[src/rtl/regfile_wb_sequencer_pkg.sv]
// Shared encodings for the register-file writeback sequencer.
// Holds the beat FSM state encoding, the PC register index and the grant encoding.
// Pure declarations; no logic.
package regfile_wb_sequencer_pkg;

   // Register index that aliases the program counter; never stored in the file.
   localparam int unsigned PC_ADDR = 15;

   // Beat sequencer states.
   typedef enum logic [1:0] {
      IDLE  = 2'd0,
      WR_LO = 2'd1,
      WR_HI = 2'd2
   } state_e;

   // Identity of the requester that won the most recent handshake.
   typedef enum logic {
      GRANT_A = 1'b0,
      GRANT_B = 1'b1
   } grant_e;

endpackage : regfile_wb_sequencer_pkg

[src/rtl/regfile_wb_sequencer_rr_arb2.sv]
// Two-requester round-robin arbiter for the register-file write slot.
// Zero-cycle: readies are combinational from free_i, the valids and last grant.
// Both readies are 0 while free_i is low; a tie goes to the requester that did not win last.
module rr_arb2
   import regfile_wb_sequencer_pkg::*;
(
   input  logic clk,
   input  logic reset_n,
   input  logic free_i,
   input  logic a_vld_i,
   input  logic b_vld_i,
   output logic a_rdy_o,
   output logic b_rdy_o
);

   grant_e last_grant_q;
   grant_e last_grant_d;

   // Ready selection: single requester wins outright, ties and the idle
   // case both point at the requester that was not granted last.
   always_comb begin
      a_rdy_o = 1'b0;
      b_rdy_o = 1'b0;
      if (free_i) begin
         if (a_vld_i && !b_vld_i) begin
            a_rdy_o = 1'b1;
         end else if (b_vld_i && !a_vld_i) begin
            b_rdy_o = 1'b1;
         end else begin
            a_rdy_o = (last_grant_q == GRANT_B);
            b_rdy_o = (last_grant_q == GRANT_A);
         end
      end
   end

   // Next grant history: only an actual handshake moves it.
   always_comb begin
      last_grant_d = last_grant_q;
      if (a_vld_i && a_rdy_o) begin
         last_grant_d = GRANT_A;
      end else if (b_vld_i && b_rdy_o) begin
         last_grant_d = GRANT_B;
      end
   end

   // Grant history register; reset to B so that A wins the first tie.
   always_ff @(posedge clk) begin
      if (!reset_n) begin
         last_grant_q <= GRANT_B;
      end else begin
         last_grant_q <= last_grant_d;
      end
   end

endmodule : rr_arb2

[src/rtl/regfile_wb_sequencer.sv]
// Shares the single register-file write port between the main FSM (A) and the multiplier (B).
// Latency: handshake in cycle N writes on the edge ending cycle N+1; 64-bit results take two beats.
// Backpressure: both readies drop during the low beat of a 64-bit result and while reset_n is low.
module regfile_wb_sequencer #(
   parameter int unsigned DATA_W  = 32,
   parameter int unsigned ADDR_W  = 4,
   parameter int unsigned PC_ADDR = regfile_wb_sequencer_pkg::PC_ADDR
) (
   input  logic              clk,
   input  logic              reset_n,
   input  logic              a_valid,
   output logic              a_ready,
   input  logic [ADDR_W-1:0] a_rd,
   input  logic [DATA_W-1:0] a_wd,
   input  logic              b_valid,
   output logic              b_ready,
   input  logic              b_long,
   input  logic [ADDR_W-1:0] b_rd_lo,
   input  logic [ADDR_W-1:0] b_rd_hi,
   input  logic [DATA_W-1:0] b_lo,
   input  logic [DATA_W-1:0] b_hi,
   output logic              we3,
   output logic              Src_64b,
   output logic [ADDR_W-1:0] wa3_32,
   output logic [DATA_W-1:0] wd3_32,
   output logic [ADDR_W-1:0] wa3_64,
   output logic [DATA_W-1:0] wd3_64,
   output logic              pc_we,
   output logic [DATA_W-1:0] pc_wd,
   output logic              busy
);

   import regfile_wb_sequencer_pkg::*;

   localparam logic [ADDR_W-1:0] PC_IDX = ADDR_W'(PC_ADDR);

   state_e            state_q, state_d;
   logic              cur_long_q, cur_long_d;
   logic [ADDR_W-1:0] rd_lo_q, rd_lo_d;
   logic [ADDR_W-1:0] rd_hi_q, rd_hi_d;
   logic [DATA_W-1:0] lo_q, lo_d;
   logic [DATA_W-1:0] hi_q, hi_d;

   logic              free;
   logic              a_hs;
   logic              b_hs;
   logic              beat_act;
   logic [ADDR_W-1:0] beat_addr;
   logic [DATA_W-1:0] beat_data;

   // Slot is open unless the low beat of a 64-bit result is on the port;
   // holding it closed during reset keeps every output quiet.
   always_comb begin
      free = reset_n &&
             ((state_q == IDLE) ||
              (state_q == WR_LO && !cur_long_q) ||
              (state_q == WR_HI));
   end

   rr_arb2 u_arb (
      .clk     (clk),
      .reset_n (reset_n),
      .free_i  (free),
      .a_vld_i (a_valid),
      .b_vld_i (b_valid),
      .a_rdy_o (a_ready),
      .b_rdy_o (b_ready)
   );

   assign a_hs = a_valid && a_ready;
   assign b_hs = b_valid && b_ready;

   // Next-state and capture: a pending high beat always goes next,
   // otherwise a handshake loads a new request and anything else idles.
   always_comb begin
      state_d    = state_q;
      cur_long_d = cur_long_q;
      rd_lo_d    = rd_lo_q;
      rd_hi_d    = rd_hi_q;
      lo_d       = lo_q;
      hi_d       = hi_q;
      if (state_q == WR_LO && cur_long_q) begin
         state_d = WR_HI;
      end else if (a_hs) begin
         state_d    = WR_LO;
         cur_long_d = 1'b0;
         rd_lo_d    = a_rd;
         lo_d       = a_wd;
      end else if (b_hs) begin
         state_d    = WR_LO;
         cur_long_d = b_long;
         rd_lo_d    = b_rd_lo;
         lo_d       = b_lo;
         if (b_long) begin
            rd_hi_d = b_rd_hi;
            hi_d    = b_hi;
         end
      end else begin
         state_d = IDLE;
      end
   end

   // State and capture registers; reset drops any pending beat.
   always_ff @(posedge clk) begin
      if (!reset_n) begin
         state_q    <= IDLE;
         cur_long_q <= 1'b0;
         rd_lo_q    <= '0;
         rd_hi_q    <= '0;
         lo_q       <= '0;
         hi_q       <= '0;
      end else begin
         state_q    <= state_d;
         cur_long_q <= cur_long_d;
         rd_lo_q    <= rd_lo_d;
         rd_hi_q    <= rd_hi_d;
         lo_q       <= lo_d;
         hi_q       <= hi_d;
      end
   end

   // Beat decode: pick the active beat's address/data and steer PC writes
   // to the strobe instead of the register file.
   always_comb begin
      beat_act  = 1'b0;
      beat_addr = rd_lo_q;
      beat_data = lo_q;
      Src_64b   = 1'b0;
      case (state_q)
         WR_LO: begin
            beat_act = 1'b1;
         end
         WR_HI: begin
            beat_act  = 1'b1;
            beat_addr = rd_hi_q;
            beat_data = hi_q;
            Src_64b   = 1'b1;
         end
         default: begin
            beat_act = 1'b0;
         end
      endcase
      we3   = beat_act && (beat_addr != PC_IDX);
      pc_we = beat_act && (beat_addr == PC_IDX);
      pc_wd = beat_data;
      busy  = (state_q != IDLE);
   end

   assign wa3_32 = rd_lo_q;
   assign wd3_32 = lo_q;
   assign wa3_64 = rd_hi_q;
   assign wd3_64 = hi_q;

endmodule : regfile_wb_sequencer
[config.mk]
export PLATFORM = asap7
export DESIGN_NAME = regfile_wb_sequencer
export DESIGN_NICKNAME = d
export VERILOG_FILES = /design/src/rtl/regfile_wb_sequencer_pkg.sv /design/src/rtl/regfile_wb_sequencer_rr_arb2.sv /design/src/rtl/regfile_wb_sequencer.sv
export SDC_FILE = /design/constraint.sdc
export NUM_CORES = 1
export LEC_CHECK = 0
export BUFFER_PORTS_ARGS = -buffer_cell BUFx2_ASAP7_75t_R
export CELL_PAD_IN_SITES_DETAIL_PLACEMENT = 0
export CELL_PAD_IN_SITES_GLOBAL_PLACEMENT = 1
export CORE_ASPECT_RATIO = 1.25
export CORE_UTILIZATION = 33
export CORNER = TC
export CTS_BUF_LIST = BUFx8_ASAP7_75t_R
export CTS_CLUSTER_SIZE = 12
export DETAILED_ROUTE_END_ITERATION = 7
export PLACE_DENSITY_LB_ADDON = 0.1
export SYNTH_ARGS = -nofsm -noshare
export SYNTH_HDL_FRONTEND = slang
export SYNTH_SLANG_ARGS = --single-unit
[constraint.sdc]
# times in ps, capacitances in fF
create_clock -name clk -period 255 [get_ports clk]
set_input_delay 63.75 -clock clk [delete_from_list [all_inputs] [get_ports clk]]
set_output_delay 63.75 -clock clk [all_outputs]
set_load 2 [all_outputs]
Yosys cells after proc, flatten, opt, wreduce, memory -nomap -nowiden --
Cells that the tools add are included.
Storage, ports and cells: register bits 76, logic and storage cells 58, input bits 113, output and inout port bits 110
Operators by class: equality and inequality tests 4, muxes and demuxes 21, reduce and logical (&&, ||, !) cells 21, bitwise gates (word level) 4
Operator list (count):
- $mux 32 | 3
- $mux 1 | 14
- $mux 4 | 3
- $logic_and 1x1->1 | 9
- $eq 4x4->1 const B | 1
- $ne 4x4->1 const B | 1
- $not 1->1 | 4
- $reduce_and 4->1 | 1
- $reduce_bool 2->1 | 2
- $reduce_or 2->1 | 2
- $logic_not 1->1 | 3
- $eq 2x1->1 const B | 1
- $eq 2x2->1 const B | 1
- $logic_not 2->1 | 1
- $logic_or 1x1->1 | 2
- $mux 2 | 1
- $reduce_and 2->1 | 1

Longest topological paths before layout --
Gate-level depths: netlist of run 1.
depth in word-level cells 10, gate-level depth with buffers 7, depth with buffers taken out 4

Cells and area by module --
A second synthesis of run 1 with hierarchy kept.
Unflattened totals: cells, all modules 508, area, all modules 60.842 µm²
By module, submodules not included:
- regfile_wb_sequencer | cells each 498, sequential area each 21.870 µm², area an instance 59.661 µm², instances 1
- rr_arb2 | cells each 10, sequential area each 0.292 µm², area an instance 1.181 µm², instances 1

Least setup slack after synthesis of run 1 --
OpenSTA, ideal clock, no wires.
path type register -> output, start point register state_q[1], end point output port pc_wd[22], cell stages (with the launch flop) 7, path slack -16.5 ps, arrival 207.8 ps, required time 191.2 ps, path buffers 2, path through DFFHQNx1 -> BUFx2 -> INVx1 -> NAND2x1 -> INVx1 -> BUFx2 -> OA21x2
Between the ends: longest elaborated chain between the ends 2
RTL lines:
- start, declared | RTL line regfile_wb_sequencer.sv:37 | state_e state_q, state_d;
- start signal, assigned | RTL line regfile_wb_sequencer.sv:113 | state_q <= state_d;
- $eq 2x2->1 | RTL line regfile_wb_sequencer.sv:129 | case (state_q)
- $mux 32 | RTL line regfile_wb_sequencer.sv:129
- end, declared | RTL line regfile_wb_sequencer.sv:29 | output logic [DATA_W-1:0] pc_wd,
No other way between the ends.

Final worst setup path of run 1 --
start point register state_q[1], end point output port pc_wd[21]
Same word-level chain as after synthesis.

==> summary.md, run 1 <==
| Metric | Value |
|---|---|
| Status | finished with violations |
| Failing checks | negative setup slack |
| Fillers | a little over 1k |
| Sequential-to-total area share from yosys stat | between 30% and 40% |
| Bufs and invs on worst path | 4 |
| Synth area leaders | DFFHQNx1, OA21x2, OA211x2 |
| Share of post-route cells with drive strength above 1 | about 65% |
| Initial drt markers | 56 |
| Async SR Flop Fraction | 0% |
| Routed vias | 5720 |
| I/O Pins | 223 |
| Buffers added on ports | 222 |
| Syn Area/Cell | around 0.12 um2 |
| WL/cell | between 2 and 2.5 um |
| #FFs+latches synth | 76 |
| Critical Path Max Stage Delay | between 50 and 60 ps |
| Hpwl dp | around 1400 um |
| Max FO, Critical Path | 7 |
| Leakage | 0.104 uW |
| Post-Syn Nets | just over 600 |
| Yosys top cell area share | between 30 and 40% |
| Hold Fails Final Rpt | 0 |
| First-pass GRT wire length | between 2000 and 3000 um |
| Final Max Tran Viols | 0 |
| Worst VDD drop | approximately 3000 uV |
| Setup CP Type | flip-flop to output pin |
| Hold Path Class | input port to flip-flop |
| Via density | between 6 and 7 |
| Count leader, synth | OA21x2 |
| Final WL | 1980 um |
| Die area | roughly 240 um2 |
| Clock latency on the worst-skew pair | 53 ps |
| TritonCTS buffer count | 9 |
| Clock Skew | 2.41 ps |
| Root buffer cell | BUFx8 |
| Worst setup EP type | output pin |
| Most common cell on crit path | BUFx6f |
| RSZ-0062 raised after global routing | true |
| Synth cell count leaders | OA21x2, INVx1, DFFHQNx1 |
| Pin count of the biggest net entering global routing | 32 |
| Fin nets | 882 |
| TritonCTS clock tree | built |
| CP Launch Type | flip-flop |
| Hold_ws | 40.9 ps |
| # diodes | 0 |
| Chip height | between 15 and 20 um |
| Num rows | 55 |
| Post-CTS Hold Fix Bufs | 0 |
| Leading area contributor after synthesis | DFFHQNx1 |
| Vias in the first global route | roughly 5.6k |
| Fmax | 3220 MHz |
| Cell Area, Synth | 60.8 um2 |
| Grt total ovfl | 0 |
| Critical path arrival | around 250 ps |
| H-tree depth | 3 |
| # setup viols final | 111 |
| Synth warn | 1 |
| Slew Limit Headroom | 75.1% |
| Initial core utilization | between 30% and 40% |
| Mapped Cells | 508 |
| Clk pin slew, worst setup/hold paths | around 17 ps |
| Pre-CTS WS | -9.30 ps |
| GP Congestion | 0.560 |
| Slowest CP cell | DFFHQNx1 |
| Area grow syn2layout | 50.1% |
| Worst Tran Pin Value | ~80 ps |
| Pwr Density | between 10000 and 15000 nW/um2 |
| DR pass1 iterations | 4 |
| Longest Clk Path Bufs | 2 |
| Clk sink count | 76 |
| Post-route clock period utilization | 122% |
| Post-synth cell types | 23 |
| Die Width | approximately 14 um |
| DRC viols | 0 |
| CP top delay family | buffers and inverters |
| Routed Antenna Nets | 0 |
| Core area | around 180 um2 |
| Final min period | roughly 310 ps |
| Critical Path RT | approximately 190 ps |
| Top_reg_cell synth | DFFHQNx1 |
| Cells along the critical path | BUFx3 -> BUFx6f -> BUFx6f -> OR3x1 -> OA21x2 -> BUFx6f |
| GRT Total Usage | about a tenth |
| Number of max-cap violations | 0 |
| Worst setup slack after layout | -55.7 ps |
report_power, final:
part	switching (uW)	leakage [uW]	internal, uW	total (uW)
clock network	131	0.00275	140	272
logic	123	0.0844	170	294
registers	13.4	0.0170	384	397
cells in the final DEF, fill, tap and decap left out, drive strengths merged:
cell type | Yosys | routed
OAI21 | 36 | 36
OA211 | 39 | 39
INV | 78 | 84
AOI21 | 2 | 2
OR3 | 33 | 33
NOR3 | 1 | 1
AND3 | 1 | 1
MAJ | 1 | 1
OA21 | 103 | 103
OR2 | 1 | 1
AND2 | 39 | 39
DFFHQN | 76 | 76
OR4 | 3 | 3
XOR2 | 1 | 1
NOR2 | 2 | 2
OA31 | 1 | 1
NAND2 | 4 | 4
AND4 | 2 | 2
BUF | 47 | 307
AO21 | 38 | 38
worst register-to-register path: stages, from the launching register on:
cell and delay (ps):
DFFHQNx1 64, BUFx3 26, BUFx6f 17, AOI21x1 10
BUFx3 21, OR4x2 53, BUFx6f 25, BUFx12f 20
BUFx12f 21, OAI21x1 9, OA21x2 23
worst paths after layout:
path / start / cells past startpoint / slack (ps) / endpoint
min: b_hi[21] / 2 / 41 / wd3_64[21]$_SDFFE_PN0P_
max reg2reg: state_q[0]$_SDFF_PP0_ / 10 / -46 / wd3_32[13]$_SDFFE_PN0P_
min reg2reg: wd3_32[26]$_SDFFE_PN0P_ / 2 / 72 / wd3_32[26]$_SDFFE_PN0P_
max: state_q[1]$_SDFF_PN0_ / 6 / -56 / pc_wd[21]
cell families (layout without fill, tap and decap cells):
logic type,after synthesis,in the layout,share of synthesized area [%]
xor+xnor,1,1,0.264
flops,76,76,36.5
fa+ha+maj,1,1,0.216
simple gates,86,86,12.7
compound gates,219,219,37.9
buf+inv,125,391,12.4
metrics by stage:
stage	TNS (ps)	power (uW)	std cells	cell area, um2	utilization (%)
3_5_place_dp	-473	657	833	80.5	44.8
5_1_grt	-5123	992	884	91.2	50.8
3_3_place_gp	-297	656	833	80.5	44.8
4_1_cts	-4110	961	886	90.1	50.1
6_report	-4199	963	884	91.2	50.8
2_1_floorplan	-144	567	508	60.8	-
registers in the layout (all words and copies together), names as in the netlist:
| signal | cells |
|---|---|
| wd3_32 | 32 |
| wd3_64 | 32 |
| wa3_32 | 4 |
| wa3_64 | 4 |
| state_q | 2 |
| cur_long_q | 1 |
| u_arb.last_grant_q | 1 |
repair_timing:
item,in CTS,in global routing
gates cloned,18,0
pin swaps,29,16
resized for setup,116,24
setup endpoints to repair,91,112
setup buffers,21,1
layout make-up:
cell class                 instances  area (um2)  area share, %
multi-input combinational        307        31.1           34.1
timing repair buffer             297        29.2           32.0
sequential                        76        22.2           24.3
inverter                          78        3.44           3.77
tap                              110        3.21           3.52
clock buffer                      10        1.75           1.92
clock inverter                     6       0.379          0.416
routing by layer:
metal,vias up,wire [um],track usage (%)
M1,2229,-,-
M2,2964,726,20.2
M3,384,940,19.8
M4,141,183,3.45
M5,2,133,4.79
M6,0,0,0
M7,-,0,0
No activity file was read; power rests on OpenSTA's default activity.
==> run 2, diff against run 1 <==
--- a/config.mk
+++ b/config.mk
@@ -12,9 +12,10 @@
 export CORE_UTILIZATION = 33
 export CORNER = TC
 export CTS_BUF_LIST = BUFx8_ASAP7_75t_R
-export CTS_CLUSTER_SIZE = 12
+export CTS_CLUSTER_SIZE = 20
 export DETAILED_ROUTE_END_ITERATION = 7
 export PLACE_DENSITY_LB_ADDON = 0.1
 export SYNTH_ARGS = -nofsm -noshare
 export SYNTH_HDL_FRONTEND = slang
 export SYNTH_SLANG_ARGS = --single-unit
+export TNS_END_PERCENT = 10
==> run 2 against run 1 <==
The flow still finishes with violations (negative setup slack). Hold slack gained 0.30 ps. Critical path depth is the same. Fmax shrank 0.65%. Clock power is essentially flat. First-iteration DRC count grew 100%. Sequential power is essentially flat. Final cell count shrank 2.8%. Setup slack lost 2.0 ps. Core utilization shrank 3.1 points. Wire length shrank 8.9%. Non-clock buffer count shrank 24. Sequential cell count is the same. Critical path type unchanged. Critical endpoint is now pc_wd[22].
==> summary.md, run 2 (same netlist as run 1, synthesis figures left out) <==
| Metric | Value |
|---|---|
| # setup viols final | roughly 110 |
| WL/cell | roughly 2.1 um |
| DR pass1 iterations | 4 |
| Area after DPL | 80.7 um2 |
| Initial drt markers | around 110 |
| Chip height | approximately 17 um |
| Failing checks | negative setup slack |
| Via density | about 6.4 |
| Clk pin slew, worst setup/hold paths | 16 ps |
| Cells along the critical path | BUFx3 -> BUFx6f -> BUFx12f -> OR3x1 -> OA21x2 -> BUFx6f |
| Worst VDD drop | roughly 2900 uV |
| Grt total ovfl | 0 |
| # diodes | 0 |
| Hold Path Class | input port to flip-flop |
| M4 wire len | just under 200 um |
| Fin nets | about 860 |
| Initial core utilization | about 34% |
| Clock Skew | ~2.7 ps |
| Num rows | 55 |
| Routed Antenna Nets | 0 |
| Status | finished with violations |
| Clock latency on the worst-skew pair | ~53 ps |
| Area grow syn2layout | 41.0% |
| Longest Clk Path Bufs | 2 |
| First-pass GRT wire length | between 2000 and 3000 um |
| CP Launch Type | flip-flop |
| Leakage | 0.0924 uW |
| Share of post-route cells with drive strength above 1 | between 60% and 70% |
| M2 wire length | roughly 640 um |
| M3 routed WL | slightly above 800 um |
| Final Cell Area | about 86 um2 |
| Root buffer cell | BUFx8 |
| DRC viols | 0 |
| Sum Neg Setup Slack | -4336 ps |
| Worst setup startpoint | state_q[1]$_SDFF_PN0_ |
| Pin count of the biggest net entering global routing | 47 |
| Hold depth | 2 |
| Fmax | 3200 MHz |
| Worst Tran Pin Value | around 96 ps |
| Setup CP Type | flip-flop to output pin |
| Final WL | around 1800 um |
| Hold Startpoint | b_hi[2] |
| Die Width | 14.1 um |
| Slowest CP cell | DFFHQNx1 |
| GRT Total Usage | between 9 and 10% |
| Vias in the first global route | between 5k and 6k |
| TritonCTS clock tree | built |
| Critical Path RT | about 190 ps |
| Buffers added on ports | 222 |
| Worst R2R Start | state_q[1]$_SDFF_PN0_ |
| Max FO, Critical Path | 8 |
| Number of max-cap violations | 0 |
| Hpwl dp | 1410 um |
| Hold Fails Final Rpt | 0 |
| Worst setup EP type | output pin |
| Critical path arrival | 249 ps |
| Final min period | 313 ps |
| GP Congestion | between 0.5 and 0.6 |
| TritonCTS buffer count | 9 |
| Final Max Tran Viols | 0 |
| Critical Path Max Stage Delay | around 62 ps |
| Pre-CTS WS | -12.3 ps |
| Slew Limit Headroom | 70.1% |
| Post-CTS Hold Fix Bufs | 0 |
| Post-route clock period utilization | 123% |
| Routed vias | about 5.5k |
| Die area | 243 um2 |
| Most common cell on crit path | BUFx6f |
| H-tree depth | 3 |
| Most common cell after layout, fill and taps aside | BUFx2 |
| Clk sink count | 76 |
| R2R cell count | 7 |
| Core area | about 180 um2 |
| Hold_ws | slightly above 40 ps |
| I/O Pins | roughly 220 |
| RSZ-0062 raised after global routing | true |
| Flop-to-flop setup slack | -43 ps |
| Commonest cells after routing, fill and taps aside | BUFx2, OA21x2, INVx1 |
| Pwr Density | ~11000 nW/um2 |
| Worst setup slack after layout | -57.7 ps |
run 2: critical path: cells and delay by family (launching register included):
| family | cells | cell delay [ps] |
|---|---|---|
| AOI/OAI and AO/OA | 1 | 20 |
| DFF | 1 | 62 |
| buffers and inverters | 4 | 81 |
| and+or+nand+nor | 1 | 30 |
run 2: final timing paths:
| kind | endpoint |
|---|---|
| setup / recovery | pc_wd[22] |
| hold / removal | wd3_64[2]$_SDFFE_PN0P_ |
| setup reg to reg | wd3_64[12]$_SDFFE_PN0P_ |
| hold reg to reg | wd3_32[11]$_SDFFE_PN0P_ |
run 2: layer usage:
layer  track usage [%]  vias to the layer above  part of all wire [%]
M1                   -                     2180                     -
M2                18.2                     2811                    35
M3                17.1                      365                    45
M4                3.79                      150                    11
M5                5.53                        2                   8.5
M6                   0                        0                     0
M7                   0                        -                     0
run 2: stage by stage:
| step | util, % | total power [uW] | cells |
|---|---|---|---|
| 2_1_floorplan | - | 567 | 508 |
| 4_1_cts | 46.9 | 931 | 857 |
| 3_5_place_dp | 44.9 | 657 | 837 |
| 5_1_grt | 47.7 | 962 | 859 |
| 3_3_place_gp | 44.9 | 656 | 837 |
| 6_report | 47.7 | 931 | 859 |
run 2: final cells by class:
type                    count  area (um2)
fillers                  1039        93.9
multi-input cells         307        31.2
repair buffers            273        23.5
flip-flops and latches     76        22.2
inverters                  78        3.47
well taps                 110        3.21
clock buffers              11        1.92
clock inverters             4       0.204
run 2: report_power, final:
part           internal (uW)  switching, uW
clock network            149            124
logic                    145            115
registers                384           13.3
run 2: repair_timing:
item / CTS / global route
setup buffers: 3 / 2
endpoints found under the setup margin: 110 / 111
resized for setup: 32 / 40
pin swaps: 2 / 12
cloned: 2 / 0
